## src/rtl/host_stream_pkg.sv

```systemverilog
// Shared types, register map and STATUS/CTRL bit positions for host_stream_sink.
package host_stream_pkg;

  typedef logic [31:0] uint32;
  typedef logic [63:0] uint64;

  localparam int DATALO = 0;
  localparam int DATAHI = 1;
  localparam int CTRL   = 2;
  localparam int STATUS = 3;

  localparam int LOPEND    = 0;
  localparam int ORPHAN    = 1;
  localparam int FULL      = 2;
  localparam int LEVEL_LSB = 16;

  localparam int CTRL_FLUSH = 0;

endpackage

```

## src/rtl/sync_fifo.sv

```systemverilog
// Show-ahead synchronous FIFO with synchronous flush; pointers carry an extra
// wrap bit so full and empty are distinguishable.
module sync_fifo #(
  parameter int WIDTH = 64,
  parameter int ABITS = 4
) (
  input  logic             i_clk,
  input  logic             i_rstN,
  input  logic             i_flush,
  input  logic [WIDTH-1:0] i_pushData,
  input  logic             i_pushValid,
  input  logic             i_pop,
  output logic [WIDTH-1:0] o_headData,
  output logic             o_empty,
  output logic             o_full,
  output logic [ABITS:0]   o_level
);

  localparam int DEPTH = 1 << ABITS;

  logic [WIDTH-1:0] r_mem [DEPTH];
  logic [ABITS:0]   r_wrPtr;
  logic [ABITS:0]   r_rdPtr;
  logic             w_empty;
  logic             w_full;
  logic             w_push;
  logic             w_pop;

  assign w_empty = (r_wrPtr == r_rdPtr);
  assign w_full  = (r_wrPtr[ABITS] != r_rdPtr[ABITS]) &&
                   (r_wrPtr[ABITS-1:0] == r_rdPtr[ABITS-1:0]);
  assign w_pop   = i_pop && !w_empty;
  // A pop in the same cycle frees a slot, so a push is allowed even when full.
  assign w_push  = i_pushValid && (!w_full || w_pop);

  always_ff @(posedge i_clk or negedge i_rstN) begin
    if (!i_rstN) begin
      r_wrPtr <= '0;
      r_rdPtr <= '0;
    end else if (i_flush) begin
      r_wrPtr <= '0;
      r_rdPtr <= '0;
    end else begin
      if (w_push) r_wrPtr <= r_wrPtr + (ABITS+1)'(1);
      if (w_pop)  r_rdPtr <= r_rdPtr + (ABITS+1)'(1);
    end
  end

  always_ff @(posedge i_clk) begin
    if (w_push && !i_flush) r_mem[r_wrPtr[ABITS-1:0]] <= i_pushData;
  end

  assign o_headData = w_empty ? '0 : r_mem[r_rdPtr[ABITS-1:0]];
  assign o_empty    = w_empty;
  assign o_full     = w_full;
  assign o_level    = r_wrPtr - r_rdPtr;

endmodule

```

## src/rtl/host_stream_sink.sv

```systemverilog
// MMIO-to-stream bridge: LO/HI register write pairs become 64-bit words in a
// show-ahead FIFO presented as a valid/ready stream.
module host_stream_sink
  import host_stream_pkg::*;
#(
  parameter int REG_ABITS  = 2,
  parameter int FIFO_ABITS = 4
) (
  input  logic                 pcieClk_in,
  input  logic                 pcieResetN_in,
  input  logic [REG_ABITS-1:0] cpuChan_in,
  input  logic [31:0]          cpuWrData_in,
  input  logic                 cpuWrValid_in,
  output logic                 cpuWrReady_out,
  output logic [31:0]          cpuRdData_out,
  output logic                 cpuRdValid_out,
  input  logic                 cpuRdReady_in,
  output logic [63:0]          strmData_out,
  output logic                 strmValid_out,
  input  logic                 strmReady_in
);

  uint32             r_loReg;
  logic              r_loPending;
  logic              r_orphanHi;
  uint32             r_wordCount;

  logic              w_isLo;
  logic              w_isHi;
  logic              w_isCtrl;
  logic              w_isStat;
  logic              w_wrFire;
  logic              w_flush;
  logic              w_push;
  logic              w_empty;
  logic              w_full;
  logic [FIFO_ABITS:0] w_level;
  uint64             w_head;
  uint32             w_rdData;
  logic              w_unused;

  assign w_isLo   = (cpuChan_in == REG_ABITS'(DATALO));
  assign w_isHi   = (cpuChan_in == REG_ABITS'(DATAHI));
  assign w_isCtrl = (cpuChan_in == REG_ABITS'(CTRL));
  assign w_isStat = (cpuChan_in == REG_ABITS'(STATUS));

  // Only DATAHI can stall, and only on registered FIFO state.
  assign cpuWrReady_out = w_isHi ? !w_full : 1'b1;
  assign w_wrFire       = cpuWrValid_in && cpuWrReady_out;
  assign w_push         = w_wrFire && w_isHi;
  assign w_flush        = w_wrFire && w_isCtrl && cpuWrData_in[CTRL_FLUSH];

  sync_fifo #(
    .WIDTH (64),
    .ABITS (FIFO_ABITS)
  ) u_fifo (
    .i_clk       (pcieClk_in),
    .i_rstN      (pcieResetN_in),
    .i_flush     (w_flush),
    .i_pushData  ({cpuWrData_in, r_loReg}),
    .i_pushValid (w_push),
    .i_pop       (strmReady_in),
    .o_headData  (w_head),
    .o_empty     (w_empty),
    .o_full      (w_full),
    .o_level     (w_level)
  );

  always_ff @(posedge pcieClk_in or negedge pcieResetN_in) begin
    if (!pcieResetN_in) begin
      r_loReg     <= '0;
      r_loPending <= 1'b0;
      r_orphanHi  <= 1'b0;
      r_wordCount <= '0;
    end else if (w_flush) begin
      r_loReg     <= '0;
      r_loPending <= 1'b0;
      r_orphanHi  <= 1'b0;
      r_wordCount <= '0;
    end else if (w_wrFire) begin
      if (w_isLo) begin
        r_loReg     <= cpuWrData_in;
        r_loPending <= 1'b1;
      end
      // A HI without a fresh LO still pushes the retained loReg but is flagged.
      if (w_isHi) begin
        r_loPending <= 1'b0;
        r_wordCount <= r_wordCount + 32'd1;
        if (!r_loPending) r_orphanHi <= 1'b1;
      end
      if (w_isStat && cpuWrData_in[ORPHAN]) r_orphanHi <= 1'b0;
    end
  end

  always_comb begin
    w_rdData = '0;
    if (w_isLo) begin
      w_rdData = r_loReg;
    end else if (w_isCtrl) begin
      w_rdData = r_wordCount;
    end else if (w_isStat) begin
      w_rdData[LOPEND]             = r_loPending;
      w_rdData[ORPHAN]             = r_orphanHi;
      w_rdData[FULL]               = w_full;
      w_rdData[LEVEL_LSB +: 16]    = 16'(w_level);
    end
  end

  assign cpuRdData_out  = w_rdData;
  assign cpuRdValid_out = 1'b1;
  assign strmData_out   = w_head;
  assign strmValid_out  = !w_empty;

  assign w_unused = cpuRdReady_in;

endmodule

```

## config.mk

```make
export PLATFORM = asap7
export DESIGN_NAME = host_stream_sink
export DESIGN_NICKNAME = d
export VERILOG_FILES = /design/src/rtl/host_stream_pkg.sv /design/src/rtl/sync_fifo.sv /design/src/rtl/host_stream_sink.sv
export SDC_FILE = /design/constraint.sdc
export NUM_CORES = 1
export LEC_CHECK = 0
export BUFFER_PORTS_ARGS = -buffer_cell BUFx2_ASAP7_75t_R
export CAP_MARGIN = 40
export CORE_ASPECT_RATIO = 0.6
export CORE_MARGIN = 1
export CORE_UTILIZATION = 65
export CORNER = BC
export CTS_BUF_LIST = BUFx8_ASAP7_75t_R BUFx16f_ASAP7_75t_R
export CTS_CLUSTER_DIAMETER = 30
export DETAILED_ROUTE_END_ITERATION = 6
export PLACE_DENSITY = 0.83
export SKIP_LAST_GASP = 1
export SLEW_MARGIN = 25
export SYNTH_ARGS = -nofsm -noshare
export SYNTH_HDL_FRONTEND = slang
export SYNTH_SLANG_ARGS = --single-unit
```

## constraint.sdc

```tcl
# times in ps, capacitances in fF
create_clock -name pcieClk_in -period 410 [get_ports pcieClk_in]
set_input_delay 41 -clock pcieClk_in [delete_from_list [all_inputs] [get_ports pcieClk_in]]
set_output_delay 41 -clock pcieClk_in [all_outputs]
set_load 1 [all_outputs]
```

==> results of run 1 <==
-- per-layer routing --
layer  part of all wire (%)  wire, um
M2                       35      6365
M3                       45      8141
M4                       18      3296
M5                      2.0       363
M6                    0.061        11
M7                        0         0
-- power breakdown --
part / switching (mW) / total [mW] / internal, mW
sequential: 0.921 / 6.81 / 5.88
combinational: 3.47 / 7.30 / 3.83
clock: 1.42 / 2.74 / 1.32
-- path summary, 6_finish.rpt --
kind                                     start                   end  slack, ps
setup / recovery             u_fifo.r_rdPtr[0]      strmData_out[18]        -14
hold / removal                 cpuWrData_in[8]  u_fifo.r_mem[14][40]          6
setup reg to reg             u_fifo.r_rdPtr[1]  u_fifo.r_mem[12][18]         68
hold reg to reg            u_fifo.r_mem[10][7]   u_fifo.r_mem[10][7]         36
max in group asynchronous        pcieResetN_in           r_loReg[18]        290
min in group asynchronous        pcieResetN_in        r_wordCount[8]          7
-- layout by cell type, fill, tap and decap left out, types with 3 or more instances in the layout --
master          n
INVx3           4
AO33x2         78
OR4x2           5
AOI21x1       234
AND2x2        374
XOR2x1          3
OAI21x1        10
OR4x1          26
AND4x1          6
OA211x2        85
DFFASRHQNx1    76
NAND2x1      1252
AND3x1         18
NOR2x1        295
OA21x2        765
AO21x1        408
XNOR2x2        11
BUFx4f          6
AO21x2         56
INVx1         254
OR3x1          24
XOR2x2         18
BUFx16f        54
BUFx3         120
NAND2x2         9
OR5x1          15
DFFHQNx1     1024
BUFx8          12
AND4x2          8
AND5x2          5
OR2x2           6
BUFx6f         50
TIEHIx1        77
BUFx2         158
AO32x1        158
INVx2          13
-- cells by family (layout without fill, tap and decap cells) --
logic type	after synthesis	in the layout	share of synthesized area, %
and+or+nand+nor	2050	2050	23.95
AOI/OAI and AO/OA	1796	1796	24.77
DFF	1100	1100	43.15
buffers and inverters	780	679	7.334
xor gates and xnor gates	33	33	0.7052
adders and majority gates	4	4	0.08839
other	1	77	0.005764
-- state kept, by name, summed over array words and instances, names as in the netlist --
register        cells
r_wordCount        32
u_fifo.r_rdPtr      5
u_fifo.r_mem     1024
r_loReg            32
r_loPending         1
r_orphanHi          1
u_fifo.r_wrPtr      5
-- cell type report --
class,instances,share of cell area [%]
Clock buffer,64,2.413
Clock inverter,28,0.2492
Inverter,247,1.435
Multi-Input combinational cell,3883,48.37
Sequential cell,1100,42.07
Tap cell,243,0.9105
Tie cell,77,0.4328
Timing Repair Buffer,340,4.118
-- cell usage after synthesis, types with 2 or more instances --
cell type and n:
INVx1 246, BUFx4f 38, AND4x2 3, AO21x2 56
OAI21x1 10, AO32x1 158, FAx1 2, OR5x1 17
DFFHQNx1 1024, AND4x1 11, AND2x2 375, OR3x1 25
DFFASRHQNx1 76, OR4x1 31, XOR2x1 3, AND5x2 5
MAJx2 2, OA21x2 765, BUFx6f 39, XNOR2x2 11
AO21x1 408, BUFx3 88, BUFx2 367, OA211x2 85
AOI21x1 234, AND3x1 18, XOR2x2 18, OR2x2 6
NAND2x1 1260, AO33x2 78, NOR2x1 296
-- what timing repair did --
action | 4_1_cts | 5_1_grt
endpoints found under the hold margin | 185 | 0
cloned | 0 | 1
setup endpoints to repair | 36 | 56
hold buffers | 23 | 0
setup buffers | 0 | 2
pin swaps | 0 | 5
resized for setup | 4 | 24
-- metrics by stage --
stage / worst slack, ps / TNS [ps] / cells / util [%] / total power [mW]
after floorplan: 103.0 / 0 / 5840 / - / 12.86
after global placement: 73.11 / 0 / 5861 / 65.29 / 14.04
after detailed placement: 77.53 / 0 / 5863 / 65.32 / 14.10
after CTS: 1.789 / 0 / 5978 / 67.27 / 16.72
after global routing: -3.492 / -24.86 / 5982 / 67.44 / 17.22
final: -14.45 / -135.4 / 5982 / 67.44 / 16.85
==> results.py, run 1 <==
metrics = {
    "yosys": {
        "yosysTopAreaCellShare_pct": 39.35,
        "ys_warn_count": 1,
        "avgSynthCellArea_um2": 0.1316,
        "ys_top_cells_by_area": "DFFHQNx1 39%, NAND2x1 15%, OA21x2 10%",
        "yosysSeqAreaShare_pct": 43.15,
        "netlist_area_um2": 758.8,
        "synth_cell_types": 40,
        "yosys.area.top_type": "DFFHQNx1",
        "ys_async_sr_fraction_pct": 6.909,
        "synth_cells": 5764,
        "synthFlopType": "DFFHQNx1",
        "ys_ff_latch": 1100,
    },
    "sta": {
        "finalSetupViolCount": 24,
        "setup_slack_ps": -14.45,
        "hold_viol_final": 0,
        "grt_setup_unrepaired": "true",
        "min_period_over_period_pct": 103.5,
        "worst-slew-pin-transition_ps": 198.0,
        "holdWs_ps": 5.878,
        "max_slew_margin_pct": 38.13,
        "fmax_mhz": 2356,
        "clock-skew-final_ps": 11.57,
        "fin_crit_ps": 424.4,
        "slew_violations": 0,
    },
    "critical_path": {
        "cp-end-kind": "output port",
        "ff2ff_path_depth": 6,
        "crit_type": "reg2out",
        "cp_common_cell": "OA21x2",
        "worstPathCellList": "BUFx24 > BUFx6f > NAND2x1 > OA21x2 > AO32x1 > OA21x2 > OA21x2 > BUFx2",
        "required_ps": 369,
        "cp.depth": 8,
        "cp-start-kind": "flop",
        "crit_family": "buffers and inverters",
        "slowest_stage": "DFFASRHQNx1",
        "worst-path-max-fanout": 47,
        "crit_path_max_incr_delay_ps": 55,
        "critPathBufInv": 3,
        "cp_data_arrival_time_ps": 383,
    },
    "global_routing": {
        "overflow": 0,
        "grt_pass1_vias": 45169,
        "gr-usage-m4_pct": 5.622,
        "track_usage_pct": 16.18,
        "gr-usage-m2_pct": 41.18,
        "grt_first_pass_wirelength_um": 26570,
        "gr-max-usage-layer": "M2",
        "grt_max_degree": 94,
        "m3_usage_pct": 30.58,
    },
    "layout": {
        "multi_input_area_um2": 376.5,
        "fin_nets": 5739,
        "drive_gt1_share_pct": 32.27,
        "fillerInstances": 5686,
        "antenna_cells": 0,
        "fin_area_um2": 778.3,
        "regArea_um2": 327.4,
        "area_growth_pct": 2.565,
    },
    "floorplan": {
        "start_util_pct": 65.75,
        "rows": 97,
        "die_h_um": 28.47,
        "core_area_um2": 1154,
        "io_pins": 138,
        "fp.dieW_um": 46.11,
        "die_area_um2": 1312,
    },
    "pwr": {
        "vdd_ir_drop_max_uv": 7360,
        "power.density_nw_per_um2": 21640,
        "p_leak_nw": 520.2,
    },
    "run_status": {
        "status": "finished, violations left",
        "violations": "negative setup slack",
    },
    "placed_design": {
        "port_buffers": 135,
        "gp_congestion": 0.5921,
        "placed_area_um2": 753.8,
        "hpwl_um": 11630,
    },
    "clock_tree": {
        "path_clk_slew_ps": 24,
        "insertion_delay_ps": 74,
        "cts_tree": "built",
        "clock_path_buffers": 3,
        "clkSinkCount": 1100,
        "cts-root-buf": "BUFx16f",
        "htree_levels": 2,
        "cts_made_buffers": 49,
    },
    "detailed_routing": {
        "wl_per_cell_um": 3.039,
        "drt-pass1-iter-count": 4,
        "postRouteAntennaNets": 0,
        "num_vias": 52927,
        "drt_iter0_markers": 1298,
        "route.detailed.drc": 0,
        "routed_wl_um": 18180,
        "post_drt_via_cell_ratio": 8.848,
    },
    "job": {
        "cap_violations": 0,
    },
    "hold_path": {
        "hold_class": "in2reg",
        "hold_path_depth": 2,
    },
}
Note: power is estimated with default switching activity, not from simulation.
==> inputs of run 2 (changes only) <==
SYNTH_HIERARCHICAL = 1   (was default)
SYNTH_MINIMUM_KEEP_SIZE = 0   (was default)
==> results.py, run 2 <==
metrics = {
    "yosys": {
        "netlist_area_um2": 763.4,
        "synthTopCellsByCount": "1024 x DFFHQNx1, 913 x NOR2x1, 819 x AO21x2",
        "synth.most_common_cell": "DFFHQNx1",
        "yosysTopAreaCellShare_pct": 39.11,
        "ys_async_sr_fraction_pct": 6.909,
        "yosysSeqAreaShare_pct": 42.89,
        "yosys.area.top_type": "DFFHQNx1",
        "ys_top_cells_by_area": "DFFHQNx1 39%, AO21x2 11%, NOR2x1 10%",
        "ys_ff_latch": 1100,
        "synthFlopType": "DFFHQNx1",
        "synth_cell_types": 38,
        "ys_warn_count": 33,
        "avgSynthCellArea_um2": 0.1390,
        "synth_cells": 5494,
    },
    "clock_tree": {
        "cts_made_buffers": 49,
        "cts_tree": "built",
        "clkSinkCount": 1100,
        "htree_levels": 2,
        "path_clk_slew_ps": 19,
        "cts-root-buf": "BUFx16f",
        "insertion_delay_ps": 74,
        "clock_path_buffers": 3,
    },
    "layout": {
        "area_growth_pct": -0.4717,
        "drive_gt1_share_pct": 39.78,
        "fillerInstances": 5710,
        "fin_area_um2": 759.8,
        "largest_reg_flops": 1024,
        "fin_nets": 5457,
        "layout_common_cells": "1024 x DFFHQNx1, 912 x NOR2x1, 819 x AO21x2",
        "final_common_cell": "DFFHQNx1",
        "antenna_cells": 0,
        "stdcell_count": 5701,
        "final_util_pct": 65.01,
    },
    "sta": {
        "slew_violations": 0,
        "setup_slack_ps": -55.82,
        "min_period_over_period_pct": 113.6,
        "max_slew_margin_pct": 6.514,
        "hold_viol_final": 0,
        "fin_crit_ps": 465.8,
        "grt_setup_unrepaired": "true",
        "holdWs_ps": 9.735,
        "fmax_mhz": 2147,
        "worst-slew-pin-transition_ps": 299.2,
        "clock-skew-final_ps": 11.87,
        "fin_setup_tns_ps": -542.9,
        "finalSetupViolCount": 14,
    },
    "job": {
        "cap_violations": 0,
    },
    "floorplan": {
        "fp.dieW_um": 46.24,
        "core_area_um2": 1169,
        "start_util_pct": 65.32,
        "rows": 98,
        "io_pins": 138,
        "die_area_um2": 1320,
        "die_h_um": 28.55,
    },
    "detailed_routing": {
        "route.detailed.drc": 0,
        "drt-pass1-iter-count": 5,
        "routed_wl_um": 16360,
        "drt_iter0_markers": 1470,
        "wl_m3_um": 7476,
        "num_vias": 49147,
        "wl_m2_um": 6203,
        "post_drt_via_cell_ratio": 8.621,
        "wl_per_cell_um": 2.870,
        "postRouteAntennaNets": 0,
        "dr_wl_m4_um": 2356,
    },
    "critical_path": {
        "cp_data_arrival_time_ps": 425,
        "cp-end-kind": "output port",
        "required_ps": 369,
        "slowest_stage": "AND2x2",
        "cp-start-kind": "flop",
        "regToRegSetupSlack_ps": -0.3,
        "crit_path_max_incr_delay_ps": 55,
        "worstPathCellList": "BUFx12 > BUFx12f > AND2x2 > AO21x1 > AO22x1 > OR4x1 > AOI21x1 > BUFx2",
        "worst-path-max-fanout": 126,
        "crit_type": "reg2out",
    },
    "placed_design": {
        "pre_cts_slack_ps": 32.57,
        "hpwl_um": 10030,
        "gp_congestion": 0.5797,
        "port_buffers": 135,
        "dp_cells": 5573,
        "placed_area_um2": 736.0,
    },
    "global_routing": {
        "grt_pass1_vias": 43788,
        "grt_first_pass_wirelength_um": 24520,
        "track_usage_pct": 14.32,
        "overflow": 0,
        "grt_max_degree": 127,
    },
    "pwr": {
        "vdd_ir_drop_max_uv": 8369,
        "p_leak_nw": 495.9,
        "power.density_nw_per_um2": 25890,
        "p_total_mw": 19.67,
    },
    "hold_path": {
        "hold_class": "in2reg",
    },
    "run_status": {
        "status": "finished, violations left",
        "violations": "negative setup slack",
    },
}
[run 2: area by class of cell]
class / count / area (um^2) / share of cell area, %
multi-input combinational: 3798 / 368.5 / 48.50
clock inverter: 33 / 2.566 / 0.3377
timing repair buffer: 321 / 29.99 / 3.947
clock buffer: 58 / 17.73 / 2.333
sequential: 1100 / 327.4 / 43.09
inverter: 68 / 3.076 / 0.4049
tie: 77 / 3.368 / 0.4433
tap: 246 / 7.173 / 0.9441
[run 2: power breakdown]
group / total (mW) / switching (mW) / internal (mW) / leakage (nW)
Sequential: 8.37 / 1.22 / 7.15 / 150
Combinational: 8.60 / 3.60 / 5.00 / 327
Clock: 2.70 / 1.43 / 1.27 / 19.5
[run 2: cells by family (layout without fill, tap and decap cells)]
family / Yosys count / after routing / synth area share, %
flip-flops: 1100 / 1100 / 42.89
AND/OR/NAND/NOR: 1824 / 1824 / 21.17
adder cells (fa/ha/maj): 3 / 3 / 0.08021
AO/OA/AOI/OAI: 1951 / 1951 / 26.57
other: 2 / 77 / 0.01146
XOR/XNOR: 20 / 20 / 0.4240
buffers and inverters: 594 / 480 / 8.861
[run 2: final timing paths]
check,startpoint,end,cells past startpoint
hold reg to reg,u_fifo/r_mem[15][57],u_fifo/r_mem[15][57],2
min in group asynchronous,pcieResetN_in,r_loReg[0],3
setup / recovery,u_fifo/r_rdPtr[0],strmData_out[59],8
setup reg to reg,u_fifo/r_rdPtr[0],u_fifo/r_mem[11][47],13
hold / removal,cpuWrData_in[6],u_fifo/r_mem[15][38],2
max in group asynchronous,pcieResetN_in,r_wordCount[17],4
[run 2: timing repair]
action	4_1_cts	5_1_grt
pin swaps	0	1
setup endpoints to repair	42	25
setup buffers	2	4
gates resized for setup	8	6
gates cloned	0	1
hold buffers	28	1
hold endpoints to repair	247	1
[run 2: layer usage]
metal / vias to the layer above / global-route usage (%) / share of wire [%]
M7: - / 0 / 0
M6: 0 / 0 / 0.15
M5: 12 / 1.907 / 1.8
M4: 284 / 3.944 / 14
M3: 3598 / 27.47 / 46
M2: 26868 / 36.95 / 38
M1: 18385 / - / -
[run 2: worst max-delay path: cells and delay by family, from the launching register on]
kind	cells	cell delay, ps
AND/OR/NAND/NOR	2	85
buffers and inverters	3	71
flip-flops	1	50
AO/OA/AOI/OAI	3	49
==> inputs of run 3 (changes only) <==
CORE_MARGIN = 0.75   (was 1)
CTS_BUF_LIST = BUFx4_ASAP7_75t_R BUFx8_ASAP7_75t_R   (was BUFx8_ASAP7_75t_R BUFx16f_ASAP7_75t_R)
==> results.py, run 3 (same netlist as run 2, synthesis figures left out) <==
metrics = {
    "sta": {
        "hold_viol_final": 0,
        "clock-skew-final_ps": 6.003,
        "setup_slack_ps": -20.96,
        "fin_setup_tns_ps": -220.3,
        "max_slew_margin_pct": 31.84,
        "fmax_mhz": 2320,
        "holdWs_ps": 9.393,
        "min_period_over_period_pct": 105.1,
        "fin_crit_ps": 431.0,
        "slew_violations": 0,
        "worst-slew-pin-transition_ps": 218.1,
        "finalSetupViolCount": 17,
        "grt_setup_unrepaired": "true",
    },
    "detailed_routing": {
        "drt-pass1-iter-count": 4,
        "route.detailed.drc": 0,
        "routed_wl_um": 16700,
        "drt_iter0_markers": 1441,
        "post_drt_via_cell_ratio": 8.575,
        "num_vias": 50086,
        "wl_per_cell_um": 2.858,
        "postRouteAntennaNets": 0,
    },
    "floorplan": {
        "start_util_pct": 65.24,
        "die_h_um": 28.05,
        "io_pins": 138,
        "core_area_um2": 1170,
        "die_area_um2": 1283,
        "fp.dieW_um": 45.74,
        "rows": 98,
    },
    "clock_tree": {
        "cts_made_buffers": 110,
        "cts_tree": "built",
        "clkSinkCount": 1100,
        "htree_levels": 3,
        "path_clk_slew_ps": 13,
        "clock_path_buffers": 3,
        "cts-root-buf": "BUFx8",
        "insertion_delay_ps": 79,
    },
    "critical_path": {
        "cp-end-kind": "output port",
        "cp_data_arrival_time_ps": 390,
        "worst-path-max-fanout": 99,
        "ff2ff_path_depth": 13,
        "required_ps": 369,
        "cp-start-kind": "flop",
        "crit_type": "reg2out",
    },
    "placed_design": {
        "gp_congestion": 0.5758,
        "hpwl_um": 10090,
        "port_buffers": 135,
        "placed_area_um2": 737.4,
    },
    "global_routing": {
        "track_usage_pct": 15.06,
        "grt_pass1_vias": 44507,
        "grt_first_pass_wirelength_um": 24770,
        "overflow": 0,
        "grt_max_degree": 106,
    },
    "run_status": {
        "violations": "negative setup slack",
        "status": "finished, violations left",
    },
    "layout": {
        "largest_reg_flops": 1024,
        "fin_area_um2": 776.1,
        "layout_common_cells": "1024 x DFFHQNx1, 912 x NOR2x1, 819 x AO21x2",
        "fin_nets": 5546,
        "antenna_cells": 0,
        "area_growth_pct": 1.654,
        "final_common_cell": "DFFHQNx1",
        "drive_gt1_share_pct": 41.39,
    },
    "hold_path": {
        "hold_class": "in2reg",
        "hold_path_depth": 3,
    },
    "pwr": {
        "p_total_mw": 20.40,
        "power.density_nw_per_um2": 26290,
        "vdd_ir_drop_max_uv": 8168,
        "p_leak_nw": 508.3,
    },
    "job": {
        "cap_violations": 0,
    },
}
==> run 3: layout make-up <==
class                      instances  area [um^2]
clock buffer                     188        29.47
fill                            5630        394.2
sequential                      1100        327.4
timing repair buffer             349        34.98
tap                              246        7.173
clock inverter                    15        1.516
tie                               77        3.368
inverter                          68        3.164
multi-input combinational       3798        369.0
==> run 3: worst max-delay path, stage by stage (launching register included) <==
cell	delay (ps)
DFFASRHQNx1	49
BUFx10	21
BUFx6f	14
INVx8	6
BUFx3	17
BUFx6f	19
AO21x1	42
AO22x1	20
OR4x1	28
AOI21x1	9
BUFx2	17
==> run 3: through the flow <==
stage | setup slack, ps | cells | utilization (%)
after global routing | -7.991 | 5841 | 66.32
after detailed placement | 42.06 | 5571 | 63.02
after CTS | 5.756 | 5819 | 65.99
final | -20.96 | 5841 | 66.32
after global placement | 45.01 | 5569 | 62.96
after floorplan | 46.94 | 5569 | -
==> run 3: timing repair <==
item,4_1_cts,5_1_grt
gates cloned,1,9
hold buffers,43,0
gates resized for setup,10,43
setup buffers,1,13
hold endpoints to repair,427,0
pin swaps,0,10
setup endpoints to repair,20,60
==> run 3: final timing paths <==
check	startpoint	to	slack, ps
max in group asynchronous	pcieResetN_in	r_loReg[15]	330
setup reg to reg	u_fifo/r_rdPtr[0]	u_fifo/r_mem[9][49]	21
hold reg to reg	r_loPending	r_loPending	44
setup / recovery	u_fifo/r_rdPtr[0]	strmData_out[62]	-21
min in group asynchronous	pcieResetN_in	r_wordCount[27]	17
hold / removal	cpuWrData_in[23]	u_fifo/r_mem[7][55]	9
==> run 3: power by group <==
part / internal, mW / total, mW / switching [mW]
registers: 7.17 / 8.40 / 1.23
logic: 5.09 / 8.73 / 3.64
clock network: 1.83 / 3.27 / 1.45
==> run 3: metal layers <==
metal  vias to the layer above  global-route usage [%]  wire [um]
M1                       18614                       -          -
M3                        3661                   28.53       7524
M4                         316                   4.354       2459
M2                       27491                   39.05       6399
M6                           0                       0         12
M7                           -                       0          0
M5                           4                   2.028        299
